==> config.mk <==
export PLATFORM = ihp-sg13g2
export DESIGN_NAME = kodon_paketleyici
export DESIGN_NICKNAME = d
export VERILOG_FILES = /design/src/rtl/dna_pkg.sv /design/src/rtl/kodon_kaydirici.sv /design/src/rtl/kodon_paketleyici.sv
export SDC_FILE = /design/constraint.sdc
export NUM_CORES = 1
export LEC_CHECK = 0
export BUFFER_PORTS_ARGS = -buffer_cell sg13g2_buf_2
export CORE_ASPECT_RATIO = 0.5
export CORE_UTILIZATION = 45
export DETAILED_ROUTE_END_ITERATION = 16
export HOLD_SLACK_MARGIN = 0.12
export PLACE_DENSITY = 0.74
export SETUP_SLACK_MARGIN = 0.3
export SLEW_MARGIN = 20
export SYNTH_ARGS = -nofsm -noshare
export SYNTH_HDL_FRONTEND = slang
export SYNTH_SLANG_ARGS = --single-unit
export TNS_END_PERCENT = 5
==> constraint.sdc <==
create_clock -name clk -period 3.4 [get_ports clk]
set_input_delay 0.68 -clock clk [delete_from_list [all_inputs] [get_ports clk]]
set_output_delay 0.68 -clock clk [all_outputs]
set_load 0.03 [all_outputs]
==> src/rtl/dna_pkg.sv <==
// Shared nucleotide codes, codon width and FSM encoding for the codon packer.
`default_nettype none

package dna_pkg;

  localparam logic [1:0] NUK_A    = 2'b00;
  localparam logic [1:0] NUK_C    = 2'b01;
  localparam logic [1:0] NUK_G    = 2'b10;
  localparam logic [1:0] NUK_T    = 2'b11;
  localparam int         KODON_W  = 6;
  localparam logic [1:0] SKOR_MAX = 2'b11;

  typedef enum logic [1:0] {
    BOS   = 2'd0,
    TOPLA = 2'd1,
    BEKLE = 2'd2,
    BITTI = 2'd3
  } durum_t;

endpackage

`default_nettype wire

==> src/rtl/kodon_kaydirici.sv <==
// Packs three accepted 2-bit nucleotides into one 6-bit codon, first nucleotide in [5:4].
`default_nettype none

module kodon_kaydirici
  import dna_pkg::*;
(
  input  logic               clk,
  input  logic               rst_n,
  input  logic               i_kabul,
  input  logic [1:0]         i_nuk,
  output logic               o_tam,
  output logic [KODON_W-1:0] o_kodon
);

  logic [1:0] r_indeks;
  logic [3:0] r_kayit;

  // The codon is presented combinationally so the caller can load it on the 3rd accept edge.
  assign o_tam   = i_kabul && (r_indeks == 2'd2);
  assign o_kodon = {r_kayit, i_nuk};

  always_ff @(posedge clk or negedge rst_n) begin
    if (!rst_n) begin
      r_indeks <= 2'd0;
      r_kayit  <= 4'd0;
    end else if (i_kabul) begin
      r_kayit  <= {r_kayit[1:0], i_nuk};
      r_indeks <= (r_indeks == 2'd2) ? 2'd0 : r_indeks + 2'd1;
    end
  end

endmodule

`default_nettype wire

==> src/rtl/kodon_paketleyici.sv <==
// Codon front-end and score sink: packs nucleotide pairs, feeds the comparator, accumulates skor.
`default_nettype none

module kodon_paketleyici
  import dna_pkg::*;
#(
  parameter  int KODON_SAYISI = 8,
  parameter  int SKOR_GECIKME = 1,
  localparam int SKOR_W       = $clog2(3*KODON_SAYISI+1),
  localparam int SAY_W        = $clog2(KODON_SAYISI+1)
) (
  input  logic               clk,
  input  logic               rst_n,
  input  logic               basla,
  input  logic               nuk_gecerli,
  input  logic [1:0]         nukleotid1,
  input  logic [1:0]         nukleotid2,
  output logic               hazir,
  output logic [KODON_W-1:0] kodon1,
  output logic [KODON_W-1:0] kodon2,
  output logic               kodon_gecerli,
  input  logic [1:0]         skor,
  output logic [SKOR_W-1:0]  toplam_skor,
  output logic [SAY_W-1:0]   tam_eslesme,
  output logic [SAY_W-1:0]   sifir_eslesme,
  output logic               bitti
);

  localparam int BEK_W = (SKOR_GECIKME < 1) ? 1 : $clog2(SKOR_GECIKME+1);

  durum_t             r_durum, w_sonraki;
  logic [BEK_W-1:0]   r_bekle;
  logic [SAY_W-1:0]   r_kodon_say;
  logic               w_kabul, w_tam1, w_tam2, w_tam;
  logic               w_ornekle, w_son, w_basla_al;
  logic [KODON_W-1:0] w_kodon1, w_kodon2;

  assign hazir      = (r_durum == TOPLA);
  assign w_kabul    = hazir && nuk_gecerli;
  assign w_tam      = w_tam1 && w_tam2;
  assign w_ornekle  = (r_durum == BEKLE) && (r_bekle == BEK_W'(SKOR_GECIKME));
  assign w_son      = (r_kodon_say == SAY_W'(KODON_SAYISI-1));
  assign w_basla_al = basla && ((r_durum == BOS) || (r_durum == BITTI));

  kodon_kaydirici u_kaydirici1 (
    .clk     (clk),
    .rst_n   (rst_n),
    .i_kabul (w_kabul),
    .i_nuk   (nukleotid1),
    .o_tam   (w_tam1),
    .o_kodon (w_kodon1)
  );

  kodon_kaydirici u_kaydirici2 (
    .clk     (clk),
    .rst_n   (rst_n),
    .i_kabul (w_kabul),
    .i_nuk   (nukleotid2),
    .o_tam   (w_tam2),
    .o_kodon (w_kodon2)
  );

  always_ff @(posedge clk or negedge rst_n) begin
    if (!rst_n) r_durum <= BOS;
    else        r_durum <= w_sonraki;
  end

  always_comb begin
    w_sonraki = r_durum;
    case (r_durum)
      BOS, BITTI: if (basla)     w_sonraki = TOPLA;
      TOPLA:      if (w_tam)     w_sonraki = BEKLE;
      BEKLE:      if (w_ornekle) w_sonraki = w_son ? BITTI : TOPLA;
      default:                   w_sonraki = BOS;
    endcase
  end

  always_ff @(posedge clk or negedge rst_n) begin
    if (!rst_n) begin
      kodon1        <= '0;
      kodon2        <= '0;
      kodon_gecerli <= 1'b0;
      r_bekle       <= '0;
      r_kodon_say   <= '0;
      toplam_skor   <= '0;
      tam_eslesme   <= '0;
      sifir_eslesme <= '0;
      bitti         <= 1'b0;
    end else begin
      kodon_gecerli <= w_tam;
      if (w_tam) begin
        kodon1  <= w_kodon1;
        kodon2  <= w_kodon2;
        r_bekle <= '0;
      end else if (r_durum == BEKLE) begin
        r_bekle <= r_bekle + BEK_W'(1);
      end
      if (w_basla_al) begin
        toplam_skor   <= '0;
        tam_eslesme   <= '0;
        sifir_eslesme <= '0;
        bitti         <= 1'b0;
        r_kodon_say   <= '0;
      end
      // The comparator result for the held codon is valid exactly on this edge.
      if (w_ornekle) begin
        toplam_skor <= toplam_skor + SKOR_W'(skor);
        if (skor == SKOR_MAX) tam_eslesme   <= tam_eslesme + SAY_W'(1);
        if (skor == 2'b00)    sifir_eslesme <= sifir_eslesme + SAY_W'(1);
        if (w_son) bitti       <= 1'b1;
        else       r_kodon_say <= r_kodon_say + SAY_W'(1);
      end
    end
  end

endmodule

`default_nettype wire
==> flow_summary.json, run 1 <==
{
  "finalCritPeriodShare_pct": 46.3,
  "worstSkewPairLatency_ns": 0.23,
  "period_needed_ns": 1.58,
  "die_w_um": 167,
  "taps": 0,
  "grt_pass1_wl_um": 10300,
  "slew_headroom_pct": 85.1,
  "synth_top_flop_cell": "dfrbpq_1",
  "cp_slowest_cell": "nand3b_1",
  "synth_area_sq_mm": 0.00389,
  "drive_gt1_share_pct": 19.0,
  "cts_tree": "built",
  "final_critical_path_setup_slack_ns": 1.82,
  "place.port_buffers": 37,
  "r2r-end": "kodon1[3]",
  "hold_buffers": 0,
  "worstSetupPathType": "in2reg",
  "arrival_ns": 1.69,
  "ys_types": 27,
  "critPathLaunchType": "input port",
  "gr-total-overflow": 0,
  "cts_sinks": 46,
  "syn_to_final_growth_pct": 12.5,
  "reg2reg_depth": 4,
  "cts_resized": 0,
  "ys_seq_area_share_pct": 57.9,
  "ys_top_cells_by_area": "dfrbpq_1 (58%), mux2_1 (14%), a21oi_1 (3.5%)",
  "n_fill_cell": 455,
  "rr_startpoint": "r_durum[0]",
  "critPathCaptureType": "flip-flop",
  "leakage_nw": 278,
  "drv_fanout": 0,
  "hpwlAfterDp_um": 4700,
  "grt_max_degree": 9,
  "clk_pin_slew_ns": 0.04,
  "critPathLaunch": "nuk_gecerli",
  "num_rows": 17,
  "hp-class": "reg2reg",
  "synth.most_common_cell": "dfrbpq_1",
  "antennaDiodeCount": 0,
  "synth-seq-cells": 46,
  "hold_slack_ns": 0.316,
  "fmax_mhz": 635,
  "via_count": 1512,
  "grt_busiest_layer": "Metal2",
  "first_iter_violations": 79,
  "grt_antenna_before_repair": 0,
  "ios": 38,
  "grt_use_metal2_pct": 15.6,
  "via_per_inst": 6.12,
  "tightest_slew_ns": 0.375,
  "grtUsagemetal4_pct": 0,
  "power.density_mw_per_mm2": 369,
  "htreeDepth": 3,
  "path_cells": "buf_2, nand3b_1, nor4_2, buf_1, mux2_1",
  "cts_max_path_buffers": 2,
  "yosysWarnings": 1,
  "fp.dieH_um": 101,
  "cp_top_family": "simple AND/OR/NAND/NOR gates",
  "synthCells": 192,
  "cp.depth": 5,
  "synthTopCellsByCount": "dfrbpq_1 (46), mux2_1 (31), inv_1 (19)",
  "metal3_usage_pct": 7.84,
  "numCtsBuffers": 9,
  "root_buffer": "buf_4",
  "drv_slew": 0,
  "gr-usage-all-layers_pct": 5.52,
  "synth_area_per_cell_sq_um": 20.3,
  "finalHoldViolCount": 0,
  "status": "completed",
  "regToRegSetupSlack_ns": 2.02,
  "max_stage_delay_ns": 0.26,
  "die-area_sq_mm": 0.0168,
  "endpoint": "kodon1[3]",
  "required_ns": 3.51,
  "rsz0062_at_grt": "false",
  "cts_setup_buffers": 0,
  "gp_congestion": 0.468,
  "drcViolationCount": 0,
  "fin_skew_ns": 0.00441,
  "synth.top_cell.area_share_pct": 57.9,
  "routedWlPerCell_um": 24.9,
  "crit_path_max_fanout": 7,
  "ant_nets": 0,
  "wl_um": 6160,
  "synth_fp_nets": 202,
  "firstDrtPassIters": 4,
  "min_from": "u_kaydirici2.r_indeks[1]",
  "start_util_pct": 46.2,
  "max_cap_viol_count": 0,
  "finalSetupTns_ns": 0,
  "vdd_drop_max_mv": 3.89,
  "setup_viol": 0,
  "synth_top_cell_by_area": "dfrbpq_1",
  "final_nets": 257,
  "core-area_sq_mm": 0.00842,
  "pre_cts_ws_ns": 1.53,
  "grt_pass1_vias": 1678,
  "worst-path-buf-inv": 2
}
[metrics by stage]
stage	total power, W	cell area (sq um)	utilization (%)	std cells
CTS	0.00163	4380	52.0	247
global route	0.00170	4380	52.0	247
detailed placement	0.00142	4240	50.4	236
finish	0.00162	4380	52.0	247
floorplan	0.00129	3890	-	192
global placement	0.00141	4240	50.4	236
[worst min-delay path, delay by kind of cell, from the launching register on]
| kind | cells | cell delay [ns] |
|---|---|---|
| AO/OA/AOI/OAI | 1 | 0.04 |
| flip-flops | 1 | 0.20 |
| AND/OR/NAND/NOR | 1 | 0.04 |
[how the worst min path moves through the flow]
stage | end | slack (ns) | depth (start not counted)
after global placement | u_kaydirici2.r_indeks[1] | 0.28 | 2
after detailed placement | u_kaydirici2.r_indeks[1] | 0.30 | 2
final | u_kaydirici2.r_indeks[1] | 0.32 | 2
after CTS | u_kaydirici2.r_indeks[1] | 0.31 | 2
after global routing | u_kaydirici1.r_kayit[3] | 0.33 | 1
after floorplan | u_kaydirici2.r_indeks[1] | 0.27 | 2
[power by group]
group	total (W)	switching, W	internal, W
combinational	0.000364	0.000202	0.000162
clock	0.000212	0.000113	0.0000990
sequential	0.00104	0.0000753	0.000965
total	0.00162	0.000390	0.00123
[registers in the layout (all words and copies together) (netlist names)]
name	count
kodon1	6
kodon2	6
toplam_skor	5
r_kodon_say	4
sifir_eslesme	4
tam_eslesme	4
u_kaydirici1.r_kayit	4
u_kaydirici2.r_kayit	4
r_durum	2
u_kaydirici1.r_indeks	2
u_kaydirici2.r_indeks	2
bitti	1
kodon_gecerli	1
r_bekle	1
[logic make-up (layout without fill, tap and decap cells)]
family / count (synthesis) / after routing / share of synthesized area [%]
AND/OR/NAND/NOR: 49 / 49 / 12.0
flip-flops: 46 / 46 / 57.9
AO/OA/AOI/OAI: 32 / 32 / 8.29
multiplexers: 31 / 31 / 14.4
buffers and inverters: 29 / 84 / 5.55
XOR/XNOR: 5 / 5 / 1.86
[layer usage]
metal	wire, um	up-vias
Metal1	-	811
Metal5	0	-
Metal3	2540	29
Metal2	3520	672
Metal4	108	0
[cell type report]
cell class | instances | area, sq um | share of cell area [%]
Sequential cell | 46 | 2250 | 51.4
Multi-Input combinational cell | 117 | 1420 | 32.5
Timing Repair Buffer | 54 | 459 | 10.5
Clock buffer | 9 | 131 | 2.98
Inverter | 19 | 103 | 2.36
Clock inverter | 2 | 10.9 | 0.248
[cells in the final DEF, fill, tap and decap left out, types with 3 or more instances in the layout]
cell type / instances
a21o_1: 5
a21oi_1: 15
buf_1: 17
buf_2: 37
buf_4: 9
dfrbpq_1: 46
inv_1: 21
mux2_1: 31
nand2_1: 8
nand2b_1: 6
nand4_1: 4
nor2_1: 7
nor3_1: 7
nor4_1: 4
o21ai_1: 8
xnor2_1: 3
No activity file was read; power rests on OpenSTA's default activity.
==> run 2: changes to the inputs <==
Settings changed: ABC_AREA from default to 1, PLACE_DENSITY 0.74 to 0.75.
Clock period 3.4 ns to 1.5 ns, I/O delays scaled along.
==> run 2 against run 1 <==
Net effect:
- sequential cell count stayed put
- cell area is 2.9% lower
- setup slack worse by 1.4 ns
- utilization is 2.6 points higher
- non-clock buffer count stayed put
- critical path depth is 1 higher
- synthesized cell count is 19% higher
==> flow_summary.json, run 2 <==
{
  "final_cell_mix": "nand2_1 (50), dfrbpq_1 (46), inv_1 (40), buf_2 (38), o21ai_1 (34)",
  "htreeDepth": 3,
  "drcViolationCount": 0,
  "firstDrtPassIters": 4,
  "wl_um": 6190,
  "grt_pass1_vias": 1678,
  "antennaDiodeCount": 0,
  "cts_sinks": 46,
  "power_frac_comb_pct": 21.6,
  "place_area_sq_mm": 0.00410,
  "routedWlPerCell_um": 21.6,
  "max_cap_viol_count": 0,
  "dp.cells": 274,
  "clk_pin_slew_ns": 0.05,
  "hold_depth": 3,
  "arrival_ns": 1.20,
  "netSwitchingPower_w": 0.000867,
  "drv_fanout": 0,
  "synth_fp_nets": 238,
  "cts_max_path_buffers": 2,
  "fp.dieH_um": 99.5,
  "final_common_cell": "nand2_1",
  "synth_area_sq_mm": 0.00374,
  "num_rows": 16,
  "ant_nets": 0,
  "metal4WireLength_um": 67,
  "core-area_sq_mm": 0.00778,
  "rsz0062_at_grt": "true",
  "p_total_w": 0.00347,
  "via_per_inst": 5.60,
  "synthTopCellsByCount": "nand2_1 (50), dfrbpq_1 (46), inv_1 (38)",
  "synth_top_cell_by_area": "dfrbpq_1",
  "drive_gt1_share_pct": 19.6,
  "hold_buffers": 0,
  "root_buffer": "buf_4",
  "hp-class": "in2reg",
  "fin_skew_ns": 0.00560,
  "cts_setup_buffers": 0,
  "grt_max_degree": 9,
  "worstSkewPairLatency_ns": 0.23,
  "r2r-end": "kodon1[2]",
  "period_needed_ns": 1.10,
  "critPathLaunchType": "flip-flop",
  "synthCells": 228,
  "fmax_mhz": 906,
  "final_area_sq_mm": 0.00425,
  "hold_slack_ns": 0.241,
  "holdPathEnd": "u_kaydirici1.r_kayit[1]",
  "rr_startpoint": "r_durum[1]",
  "start_util_pct": 48.1,
  "finalHoldViolCount": 0,
  "final_nets": 296,
  "metal3WireLength_um": 2680,
  "finalCritPeriodShare_pct": 73.6,
  "reg2reg_depth": 6,
  "synth_top_flop_cell": "dfrbpq_1",
  "top_regs": "kodon1: 6 flops, kodon2: 6 flops, toplam_skor: 5 flops",
  "numCtsBuffers": 9,
  "tightest_slew_ns": 0.222,
  "ys_top_cells_by_area": "dfrbpq_1 (60%), nand2_1 (9.7%), o21ai_1 (8.2%)",
  "swShare_pct": 25.0,
  "leakage_nw": 236,
  "metal2_length_um": 3430,
  "die-area_sq_mm": 0.0163,
  "synth.most_common_cell": "nand2_1",
  "via_count": 1601,
  "gr-total-overflow": 0,
  "status": "completed",
  "worstSetupPathType": "reg2reg",
  "power.density_mw_per_mm2": 815,
  "setup_viol": 0,
  "gp_congestion": 0.475,
  "stdcell_count": 286,
  "slew_headroom_pct": 91.1,
  "vdd_drop_max_mv": 4.86,
  "hpwlAfterDp_um": 4820,
  "synth_area_per_cell_sq_um": 16.4,
  "place.port_buffers": 37,
  "synth.top_cell.area_share_pct": 60.3,
  "gr-usage-all-layers_pct": 5.65,
  "ys_seq_area_share_pct": 60.3,
  "yosysWarnings": 1,
  "p_seq_share_pct": 64.5,
  "ys_types": 22,
  "taps": 0,
  "power_frac_clock_pct": 14.0,
  "drv_slew": 0,
  "first_iter_violations": 58,
  "ios": 38,
  "regToRegSetupSlack_ns": 0.40,
  "crit_path_max_fanout": 8,
  "die_w_um": 164,
  "min_from": "nukleotid1[1]",
  "cts_tree": "built",
  "required_ns": 1.60,
  "cts_resized": 0,
  "finalSetupTns_ns": 0,
  "syn_to_final_growth_pct": 13.7,
  "grt_antenna_before_repair": 0,
  "grt_pass1_wl_um": 10200,
  "synth-seq-cells": 46,
  "p_int_w": 0.00260,
  "critPathCaptureType": "flip-flop"
}
==> run 2: cell types whose count changed after synthesis, sizes merged, moves of 4 or more <==
cell,previous run,this run
a21o,5,0
a21oi,15,10
inv,19,39
mux2,31,0
nand2,8,51
nand2b,6,1
nand3,2,15
nor2,7,11
o21ai,8,34
==> run 2: per-layer routing <==
layer   track usage (%)  vias up  share of wire [%]
Metal5                0        -                  0
Metal3             9.08       19                 43
Metal2             14.1      701                 56
Metal4           0.0586        0                1.1
Metal1                -      881                  -
==> run 2: worst max path at each step <==
stage,startpoint,end,slack [ns],depth (start not counted)
3_5_place_dp,nuk_gecerli,kodon1[2],0.37,6
6_report,r_durum[1],kodon1[2],0.40,6
2_1_floorplan,nuk_gecerli,kodon1[0],0.61,5
4_1_cts,r_durum[1],r_durum[1],0.39,7
3_3_place_gp,basla,r_durum[1],0.41,7
5_1_grt,r_durum[1],kodon1[2],0.28,6
==> run 2: cell families after synthesis <==
group / count (synthesis) / share of synthesized area, %
AOI/OAI and AO/OA: 45 / 11.0
buffers and inverters: 46 / 8.10
DFF: 46 / 60.3
and+or+nand+nor: 91 / 20.7
==> run 2: power by group through the flow <==
stage	logic, W	clock network (W)	registers (W)
2_1_floorplan	0.000386	0	0.00237
3_3_place_gp	0.000723	0	0.00225
3_5_place_dp	0.000748	0	0.00226
4_1_cts	0.000753	0.000498	0.00224
5_1_grt	0.000841	0.000539	0.00226
6_report	0.000747	0.000484	0.00223
==> run 2: final cells by class <==
cell class | count | area (sq um)
repair buffers | 54 | 461
flip-flops and latches | 46 | 2250
multi-input cells | 136 | 1180
fillers | 449 | 3530
clock buffers | 9 | 131
clock inverters | 2 | 10.9
inverters | 39 | 214
==> run 2: through the flow <==
stage	worst slack, ns	utilization (%)
after floorplan	0.607	-
after global placement	0.407	52.8
after detailed placement	0.371	52.8
after CTS	0.385	54.6
after global routing	0.278	54.7
final	0.396	54.7
==> run 2: critical path, stage by stage (launching register included) <==
cell and delay (ns):
dfrbpq_1 0.21, nand2b_2 0.15, nor2b_2 0.13, nand2_2 0.12
buf_2 0.14, buf_1 0.13, o21ai_1 0.09
==> run 3: changes to the inputs <==
Clock period 1.5 ns to 1.05 ns, I/O delays scaled along.
==> run 3 against run 2 <==
Net effect:
- clock skew decreased by 0.00061 ns
- register-to-register slack worse by 0.29 ns
- critical path depth up 3
- setup slack lost 0.29 ns
- highest routed layer unchanged
- largest cell class unchanged
- non-clock buffer count grew 19
- critical endpoint is now kodon1[3]
- global-route usage rose by 0.18 points
- cell area up 8.0%
==> flow_summary.json, run 3 (synthesis gave the netlist of run 2 again) <==
{
  "regArea_sq_mm": 0.00226,
  "worstSkewPairLatency_ns": 0.23,
  "finalSetupTns_ns": 0,
  "grt_max_degree": 9,
  "routedWlPerCell_um": 21.1,
  "crit_path_max_fanout": 6,
  "grt_busiest_layer": "Metal2",
  "min_from": "nukleotid1[0]",
  "final_area_sq_mm": 0.00459,
  "netSwitchingPower_w": 0.00131,
  "arrival_ns": 1.06,
  "multi_input_area_sq_mm": 0.00122,
  "reg2reg_depth": 9,
  "power_frac_clock_pct": 13.6,
  "fmax_mhz": 1060,
  "period_needed_ns": 0.946,
  "gp_congestion": 0.478,
  "rsz0062_at_grt": "true",
  "swShare_pct": 25.2,
  "metal3_usage_pct": 8.71,
  "final_common_cell": "nand2_1",
  "taps": 0,
  "finalCritPeriodShare_pct": 90.1,
  "syn_to_final_growth_pct": 22.8,
  "grtUsagemetal4_pct": 0,
  "numCtsBuffers": 9,
  "grt_pass1_vias": 1742,
  "leakage_nw": 223,
  "cts_max_path_buffers": 2,
  "gr-total-overflow": 0,
  "critPathLaunchType": "flip-flop",
  "vdd_drop_max_mv": 20.7,
  "clk_pin_slew_ns": 0.05,
  "fp.dieH_um": 99.5,
  "top_regs": "kodon1: 6 flops, kodon2: 6 flops, toplam_skor: 5 flops",
  "root_buffer": "buf_4",
  "drive_gt1_share_pct": 27.2,
  "first_iter_violations": 79,
  "core-area_sq_mm": 0.00778,
  "final_nets": 315,
  "power.density_mw_per_mm2": 1130,
  "status": "completed",
  "start_util_pct": 48.1,
  "holdPathEnd": "u_kaydirici1.r_kayit[0]",
  "drv_fanout": 0,
  "cp_slowest_cell": "dfrbpq_2",
  "slew_headroom_pct": 91.0,
  "hold_depth": 3,
  "worstSetupPathType": "reg2reg",
  "p_seq_share_pct": 62.1,
  "antennaDiodeCount": 0,
  "path_cells": "buf_2, nand2b_2, nor2b_2, nand2_2, buf_8, buf_1, buf_1, nand2_2, o21ai_1",
  "place.port_buffers": 37,
  "hpwlAfterDp_um": 4790,
  "wl_um": 6450,
  "power_frac_comb_pct": 24.3,
  "hold_slack_ns": 0.155,
  "via_per_inst": 5.39,
  "ios": 38,
  "max_stage_delay_ns": 0.20,
  "firstDrtPassIters": 4,
  "finalHoldViolCount": 0,
  "n_fill_cell": 424,
  "fin_skew_ns": 0.00499,
  "grt_use_metal2_pct": 15.5,
  "tightest_slew_ns": 0.226,
  "critPathCaptureType": "flip-flop",
  "die-area_sq_mm": 0.0163,
  "cp_top_family": "buffers and inverters",
  "place_area_sq_mm": 0.00418,
  "final_util_pct": 59.0,
  "num_rows": 16,
  "r2r-end": "kodon1[3]",
  "cts_sinks": 46,
  "grt_antenna_before_repair": 0,
  "p_total_w": 0.00518,
  "gr-usage-all-layers_pct": 5.82,
  "max_cap_viol_count": 0,
  "cts_tree": "built",
  "p_int_w": 0.00387,
  "regToRegSetupSlack_ns": 0.10,
  "worst-path-buf-inv": 4,
  "hp-class": "in2reg",
  "via_count": 1643,
  "htreeDepth": 3,
  "die_w_um": 164,
  "drcViolationCount": 0,
  "grt_pass1_wl_um": 10400,
  "final_cell_mix": "nand2_1 (45), dfrbpq_1 (44), buf_2 (44), inv_1 (38), o21ai_1 (34)",
  "rr_startpoint": "r_durum[0]",
  "drv_slew": 0,
  "required_ns": 1.17,
  "ant_nets": 0,
  "setup_viol": 0
}
run 3: cell types whose count changed in the layout (fill, tap and decap cells not counted), moves of 3 or more:
cell     change
buf_2        +6
buf_8        +8
nand2_1      -5
nand2_2      +5
buf_1        +3
run 3: repair_timing:
item,CTS,global route
hold buffers,0,0
setup buffers,8,6
pin swaps,4,4
hold endpoints to repair,0,0
resized for setup,19,9
endpoints found under the setup margin,73,74
run 3: power groups by stage:
| stage | sequential [W] | combinational, W | clock (W) |
|---|---|---|---|
| floorplan | 0.00338 | 0.000551 | 0 |
| global placement | 0.00322 | 0.00107 | 0 |
| detailed placement | 0.00324 | 0.00109 | 0 |
| CTS | 0.00322 | 0.00123 | 0.000725 |
| global route | 0.00325 | 0.00138 | 0.000796 |
| finish | 0.00322 | 0.00126 | 0.000703 |
run 3: per-layer routing:
layer	up-vias	part of all wire (%)	wire length [um]
Metal1	919	-	-
Metal2	696	58	3740
Metal3	28	40	2590
Metal4	0	1.9	123
Metal5	-	0	0
run 3: area by class of cell:
type                       instances  area share (%)
inverter                          39            4.82
clock buffer                       9            2.84
multi-input combinational        136            26.5
timing repair buffer              73            16.4
sequential                        46            49.2
clock inverter                     2           0.237
run 3: worst max-delay path by stage:
stage / startpoint / cells after the start / slack (ns) / to
2_1_floorplan: r_durum[1] / 6 / 0.18 / kodon1[0]
3_3_place_gp: r_durum[1] / 6 / 0.09 / toplam_skor[2]
3_5_place_dp: r_durum[1] / 6 / 0.05 / toplam_skor[4]
4_1_cts: r_durum[1] / 7 / 0.12 / r_durum[1]
5_1_grt: r_durum[0] / 9 / 0.03 / kodon1[3]
6_report: r_durum[0] / 9 / 0.10 / kodon1[3]
run 3: through the flow:
stage | setup WS (ns) | instances
after CTS | 0.124 | 299
after global placement | 0.0931 | 280
after floorplan | 0.176 | 228
after detailed placement | 0.0546 | 280
after global routing | 0.0276 | 305
final | 0.104 | 305
run 3: tightest hold or removal path, stage by stage:
cell	delay (ns)
buf_2	0.06
nand2_1	0.04
o21ai_1	0.04
